File: config.mk
export PLATFORM = ihp-sg13g2
export DESIGN_NAME = prog_loader_flat
export DESIGN_NICKNAME = d
export VERILOG_FILES = /design/src/rtl/prog_loader_pkg.sv /design/src/rtl/prog_loader_if.sv /design/src/rtl/prog_loader_word_assembler.sv /design/src/rtl/prog_loader.sv /design/src/flat_wrapper.sv
export SDC_FILE = /design/constraint.sdc
export NUM_CORES = 1
export LEC_CHECK = 0
export BUFFER_PORTS_ARGS = -buffer_cell sg13g2_buf_4
export CORE_MARGIN = 20
export CORE_UTILIZATION = 45
export CTS_CLUSTER_DIAMETER = 40
export CTS_CLUSTER_SIZE = 8
export DETAILED_ROUTE_END_ITERATION = 8
export GPL_TIMING_DRIVEN = 0
export HOLD_SLACK_MARGIN = 0.03
export PLACE_DENSITY = 0.66
export SLEW_MARGIN = 20
export SYNTH_ARGS = -nofsm -noshare
export SYNTH_HDL_FRONTEND = slang
export SYNTH_SLANG_ARGS = --single-unit
File: constraint.sdc
create_clock -name clk -period 2.89 [get_ports clk]
set_clock_uncertainty 0.15 [all_clocks]
set_input_delay 0.4335 -clock clk [delete_from_list [all_inputs] [get_ports clk]]
set_output_delay 0.4335 -clock clk [all_outputs]
set_load 0.01 [all_outputs]
File: src/rtl/prog_loader_pkg.sv
// prog_loader_pkg: loader FSM states and stream command bytes shared by the boot loader.
package prog_loader_pkg;
  typedef enum logic [2:0] {CMD, CNT_LO, CNT_HI, DATA, CSUM, RUN, ERR} loader_state_e;
  localparam logic [7:0] LDR_CMD_IMEM = 8'h01;
  localparam logic [7:0] LDR_CMD_DMEM = 8'h02;
  localparam logic [7:0] LDR_CMD_GO   = 8'hFF;
endpackage

File: src/rtl/prog_loader_if.sv
// prog_loader_if: byte stream valid/ready handshake feeding the program loader.
interface prog_loader_if;
  logic       s_valid;
  logic [7:0] s_data;
  logic       s_ready;
  modport master(output s_valid, s_data, input s_ready);
  modport slave(input s_valid, s_data, output s_ready);
endinterface

File: src/rtl/prog_loader_word_assembler.sv
// prog_loader_word_assembler: packs little-endian bytes into 32-bit words, flags the 4th byte.
module prog_loader_word_assembler (
  input  logic        clk,
  input  logic        rst_,
  input  logic        clr,
  input  logic        en,
  input  logic [7:0]  data,
  output logic [31:0] word,
  output logic        word_valid
);
  logic [1:0]  cnt;
  logic [23:0] sh;
  always_ff @(posedge clk) begin
    if (!rst_ || clr) begin
      cnt <= '0;
      sh  <= '0;
    end else if (en) begin
      cnt <= cnt + 2'd1;
      sh  <= {data, sh[23:8]};
    end
  end
  assign word_valid = en && cnt == 2'd3;
  assign word       = {data, sh};
endmodule

File: src/rtl/prog_loader.sv
// prog_loader: boot-time byte-stream loader for cpu4 i/d memories; holds cpu in reset until GO.
// Optional per-block checksum byte enabled by defining PROG_LOADER_CSUM_EN.
module prog_loader
  import prog_loader_pkg::*;
#(
  parameter int IMEM_AW = 8,
  parameter int DMEM_AW = 8,
  localparam int AW = IMEM_AW > DMEM_AW ? IMEM_AW : DMEM_AW
) (
  input  logic          clk,
  input  logic          rst_,
  prog_loader_if.slave  bus,
  output logic          imem_we,
  output logic          dmem_we,
  output logic [AW-1:0] mem_addr,
  output logic [31:0]   mem_wdata,
  output logic          cpu_rst_,
  output logic          done,
  output logic          error
);
  localparam logic [16:0] IDEPTH = 17'(2 ** IMEM_AW);
  localparam logic [16:0] DDEPTH = 17'(2 ** DMEM_AW);
`ifdef PROG_LOADER_CSUM_EN
  localparam loader_state_e BLK_END = CSUM;
  logic [7:0] csum;
`else
  localparam loader_state_e BLK_END = CMD;
`endif
  loader_state_e state, nxt;
  logic          xfer, tgt_imem, word_valid;
  logic [7:0]    cnt_lo;
  logic [15:0]   wcnt;
  logic [16:0]   n;
  logic [31:0]   word;
  assign bus.s_ready = state != RUN && state != ERR;
  assign xfer        = bus.s_valid && bus.s_ready;
  assign n           = {1'b0, bus.s_data, cnt_lo};
  assign cpu_rst_    = state == RUN;
  assign done        = state == RUN;
  assign error       = state == ERR;
  prog_loader_word_assembler u_word_assembler (
    .clk(clk), .rst_(rst_), .clr(state != DATA), .en(xfer && state == DATA),
    .data(bus.s_data), .word(word), .word_valid(word_valid)
  );
  always_ff @(posedge clk) begin
    if (!rst_) state <= CMD;
    else state <= nxt;
  end
  always_comb begin
    nxt = state;
    case (state)
      CMD:    if (xfer) nxt = (bus.s_data == LDR_CMD_IMEM || bus.s_data == LDR_CMD_DMEM) ? CNT_LO :
                              bus.s_data == LDR_CMD_GO ? RUN : ERR;
      CNT_LO: if (xfer) nxt = CNT_HI;
      CNT_HI: if (xfer) nxt = n == '0 ? BLK_END : n > (tgt_imem ? IDEPTH : DDEPTH) ? ERR : DATA;
      DATA:   if (word_valid && wcnt == 16'd1) nxt = BLK_END;
`ifdef PROG_LOADER_CSUM_EN
      CSUM:   if (xfer) nxt = 8'(csum + bus.s_data) == 8'd0 ? CMD : ERR;
`endif
      default: ;
    endcase
  end
  // Strobe, address and data are registered together, so all three land one cycle after the 4th byte.
  always_ff @(posedge clk) begin
    if (!rst_) begin
      tgt_imem  <= 1'b0;
      cnt_lo    <= '0;
      wcnt      <= '0;
      mem_addr  <= '0;
      mem_wdata <= '0;
      imem_we   <= 1'b0;
      dmem_we   <= 1'b0;
    end else begin
      imem_we  <= word_valid && tgt_imem;
      dmem_we  <= word_valid && !tgt_imem;
      mem_addr <= (xfer && state == CMD) ? '0 : (imem_we || dmem_we) ? mem_addr + 1'b1 : mem_addr;
      if (xfer && state == CMD) tgt_imem <= bus.s_data == LDR_CMD_IMEM;
      if (xfer && state == CNT_LO) cnt_lo <= bus.s_data;
      if (xfer && state == CNT_HI) wcnt <= n[15:0];
      else if (word_valid) wcnt <= wcnt - 16'd1;
      if (word_valid) mem_wdata <= word;
    end
  end
`ifdef PROG_LOADER_CSUM_EN
  always_ff @(posedge clk) begin
    if (!rst_) csum <= '0;
    else if (xfer && state == CMD) csum <= '0;
    else if (xfer && state == DATA) csum <= csum + bus.s_data;
  end
`endif
endmodule

File: src/flat_wrapper.sv
// flat-port wrapper written by rule: the top's interface ports become plain ports
module prog_loader_flat import prog_loader_pkg::*;
#(
  parameter int IMEM_AW = 8,
  parameter int DMEM_AW = 8,
  localparam int AW = IMEM_AW > DMEM_AW ? IMEM_AW : DMEM_AW
)
  (clk, rst_, imem_we, dmem_we, mem_addr, mem_wdata, cpu_rst_, done, error, bus_s_valid, bus_s_data, bus_s_ready);
  prog_loader_if bus_i ();
  input  logic clk;
  input  logic rst_;
  output logic imem_we;
  output logic dmem_we;
  output logic [AW-1:0] mem_addr;
  output logic [31:0] mem_wdata;
  output logic cpu_rst_;
  output logic done;
  output logic error;
  input wire logic [$bits(bus_i.s_valid)-1:0] bus_s_valid;
  input wire logic [$bits(bus_i.s_data)-1:0] bus_s_data;
  output wire logic [$bits(bus_i.s_ready)-1:0] bus_s_ready;
  assign bus_i.s_valid = bus_s_valid;
  assign bus_i.s_data = bus_s_data;
  assign bus_s_ready = bus_i.s_ready;
  prog_loader #(.IMEM_AW(IMEM_AW), .DMEM_AW(DMEM_AW)) u_core (.clk(clk), .rst_(rst_), .bus(bus_i), .imem_we(imem_we), .dmem_we(dmem_we), .mem_addr(mem_addr), .mem_wdata(mem_wdata), .cpu_rst_(cpu_rst_), .done(done), .error(error));
endmodule
==> flow_summary.yaml <==
worst_setup_path:
  crit_slowest_cell: "nor2b_1"
  cpPeakStageDelay_ns: 0.26
  crit_chain: "buf_4, buf_1, nor2b_1, and2_1, nor2_1, buf_4"
  critPathLaunchType: "flip-flop"
  critical_path_depth: 6
  reg2reg_to: "u_core.mem_wdata[25]"
  worst-path-buf-inv: 3
  crit_type: "reg2out"
  reg2reg_from: "u_core.state[1]"
  cp_top_family: "simple AND/OR/NAND/NOR gates"
  cp_common_cell: "buf_4"
  arrival_ns: 1.34
  critPathRequiredTime_ns: 2.31
  startpoint: "u_core.state[1]"
  r2r_cells: 10
  endpoint: "bus_s_ready"
  r2r_setup_slack_ns: 0.97
  cp_max_fo: 8
  cp-end-kind: "output pin"
logic_synthesis:
  synth_xor_area_share_pct: 2.288
  synth.avg_cell_area_um2: 17.11
  synth_area_leaders: "dfrbpq_1 (57%), nand2_1 (7.3%), a21oi_1 (6.2%)"
  yosys.area_share.simple_pct: 19.74
  syn_inst: 482
  yosysMostFrequentCell: "dfrbpq_1"
  synth_common_cells: "dfrbpq_1 (96), nand2_1 (83), a21oi_1 (56)"
  ys_warn_count: 1
  synth_compound_area_share_pct: 14.26
  yosysSeqAreaShare_pct: 57.03
  syn-cell-area_um2: 8246
  muxShareOfSynthArea_pct: 0
  synth_flop_cell: "dfrbpq_1"
  synth_seq_cells: 96
  ys_types: 35
  synth_area_leader_cell: "dfrbpq_1"
  synth_comb_area_leader: "simple AND/OR/NAND/NOR gates"
  synth_top_cell_area_share_pct: 57.03
floorplan:
  coreArea_um2: 17840
  rows: 35
  ios: 57
  die_w_um: 175.4
  dieArea_um2: 30750
  die_h_um: 175.4
  tapCellCount: 0
  floorplan.initialDensity_pct: 46.21
global_route:
  first_global_vias: 4111
  grt_max_degree: 17
  overflow: 0
  antenna_found_initial: 0
  grtUsageTotal_pct: 7.316
  grt_pass1_wl_mm: 25.96
timing:
  drv_fanout: 1
  totalNegativeSetupSlack_ns: 0
  finalSetupViolCount: 0
  clock.fmax_mhz: 519.3
  min_period_ns: 1.926
  hold_violations: 0
  finalCritPeriodShare_pct: 66.63
  worst_pin_slew_ns: 0.3349
  fin_ws_ns: 0.9644
  rsz0062_at_grt: "false"
  finalMaxSlewViolations: 0
  hold_ws_ns: 0.1256
  relSlewSlack_pct: 86.64
pwr:
  comb_power_share_pct: 6.2
  p_switching_uw: 434.5
  power_frac_clock_pct: 26.7
  power.density_nw_per_um2: 265.3
  power.internal_mw: 2.299
  p_leak_nw: 516.8
  max-vdd-ir-drop_uv: 3375
  total_power_mw: 2.734
  seqPwrFrac_pct: 67.1
  p_sw_share_pct: 15.89
layout:
  final_cells: 676
  drive_above_1_share_pct: 13.46
  n_antenna_cell: 0
  nets: 689
  num-fill-cells: 983
  syn_to_final_growth_pct: 24.99
detailed_routing:
  vias_per_cell: 5.660
  postRouteAntennaNets: 0
  vias: 3826
  drt_wl_total_mm: 15.93
  wl_metal3_mm: 7.612
  drc: 0
  dr_wl_metal4_um: 357
  first_pass_iters: 4
  top_layer_used: "Metal4"
  drt_first_iter_violations: 191
  wl_metal2_mm: 7.960
  wl_per_cell_um: 23.57
placed_design:
  gp_congestion: 0.5023
  dp.cells: 659
  port_buffers: 53
  dp_slack_ns: 0.6965
  dp_hpwl_mm: 12.70
clock_network:
  ctsResizeCount: 0
  cts_htree_levels: 4
  cts_root_buf: "buf_4"
  clkSinkCount: 96
  worst_skew_pair.late_latency_ns: 0.34
  cts_setup_buffers: 0
  clockBufferDepth: 2
  path_clk_slew_ns: 0.03
  cts_hold_buf: 0
  cts_tree: "built"
  cts_buffers: 17
min_path:
  whs_path_depth: 1
  hold_class: "reg2reg"
job:
  drv_cap: 0
run_status:
  violations: "fanout limit"
  status: "complete, but fails checks"
==> stage by stage <==
step | util (%) | area (um^2)
2_1_floorplan | - | 8936
3_3_place_gp | 54.39 | 9705
3_5_place_dp | 55.57 | 9916
4_1_cts | 57.76 | 10310
5_1_grt | 57.76 | 10310
6_report | 57.76 | 10310
==> routing by layer <==
layer | vias up | GRT usage [%]
Metal3 | 67 | 12.44
Metal5 | - | 0
Metal4 | 0 | 0
Metal1 | 2038 | -
Metal2 | 1721 | 17.37
==> registers in the layout (all words and copies together), names as in the netlist <==
register and count:
u_core.state 3, u_core.mem_addr 8, u_core.wcnt 16, u_core.tgt_imem 1, u_core.cnt_lo 8, u_core.imem_we 1, u_core.u_word_assembler.sh 24, u_core.u_word_assembler.cnt 2
u_core.mem_wdata 32, u_core.dmem_we 1
==> how the worst min path moves through the flow <==
stage | from | to | slack [ns]
final | u_core.tgt_imem | u_core.dmem_we | 0.13
after global routing | bus_s_data[5] | u_core.cnt_lo[5] | 0.12
after CTS | u_core.tgt_imem | u_core.dmem_we | 0.12
after detailed placement | u_core.tgt_imem | u_core.dmem_we | 0.11
after global placement | u_core.tgt_imem | u_core.dmem_we | 0.11
after floorplan | u_core.tgt_imem | u_core.dmem_we | 0.1
==> cell usage in the layout, fill, tap and decap left out, drive strengths merged, types with 12 or more instances in the layout <==
cell type  count
buf          135
nand3         18
nor3          14
nor2          26
a21oi         56
nand2         83
dfrbpq        96
o21ai         12
tiehi         96
a221oi        33
inv           40
==> power by group through the flow <==
stage	clock network, mW	registers (mW)	logic [mW]
final	0.731	1.83	0.168
after global routing	0.796	1.83	0.187
after CTS	0.754	1.83	0.165
after detailed placement	0	1.85	0.164
after global placement	0	1.85	0.153
after floorplan	0	1.85	0.112
==> cell families after synthesis <==
family                 count (synthesis)
AND/OR/NAND/NOR                      188
AO/OA/AOI/OAI                        108
other                                  1
XOR/XNOR                              13
flip-flops                            96
buffers and inverters                 76
==> final cells by class <==
cell class                 count  area (um^2)  share of cell area (%)
timing repair buffer          82        979.8                   9.505
clock buffer                  17        391.9                   3.802
tie                           96        696.7                   6.759
inverter                      40        217.7                   2.112
sequential                    96         4703                   45.63
buffer                        36        326.6                   3.168
multi-input combinational    309         2992                   29.03
No activity file was read; power rests on OpenSTA's default activity.
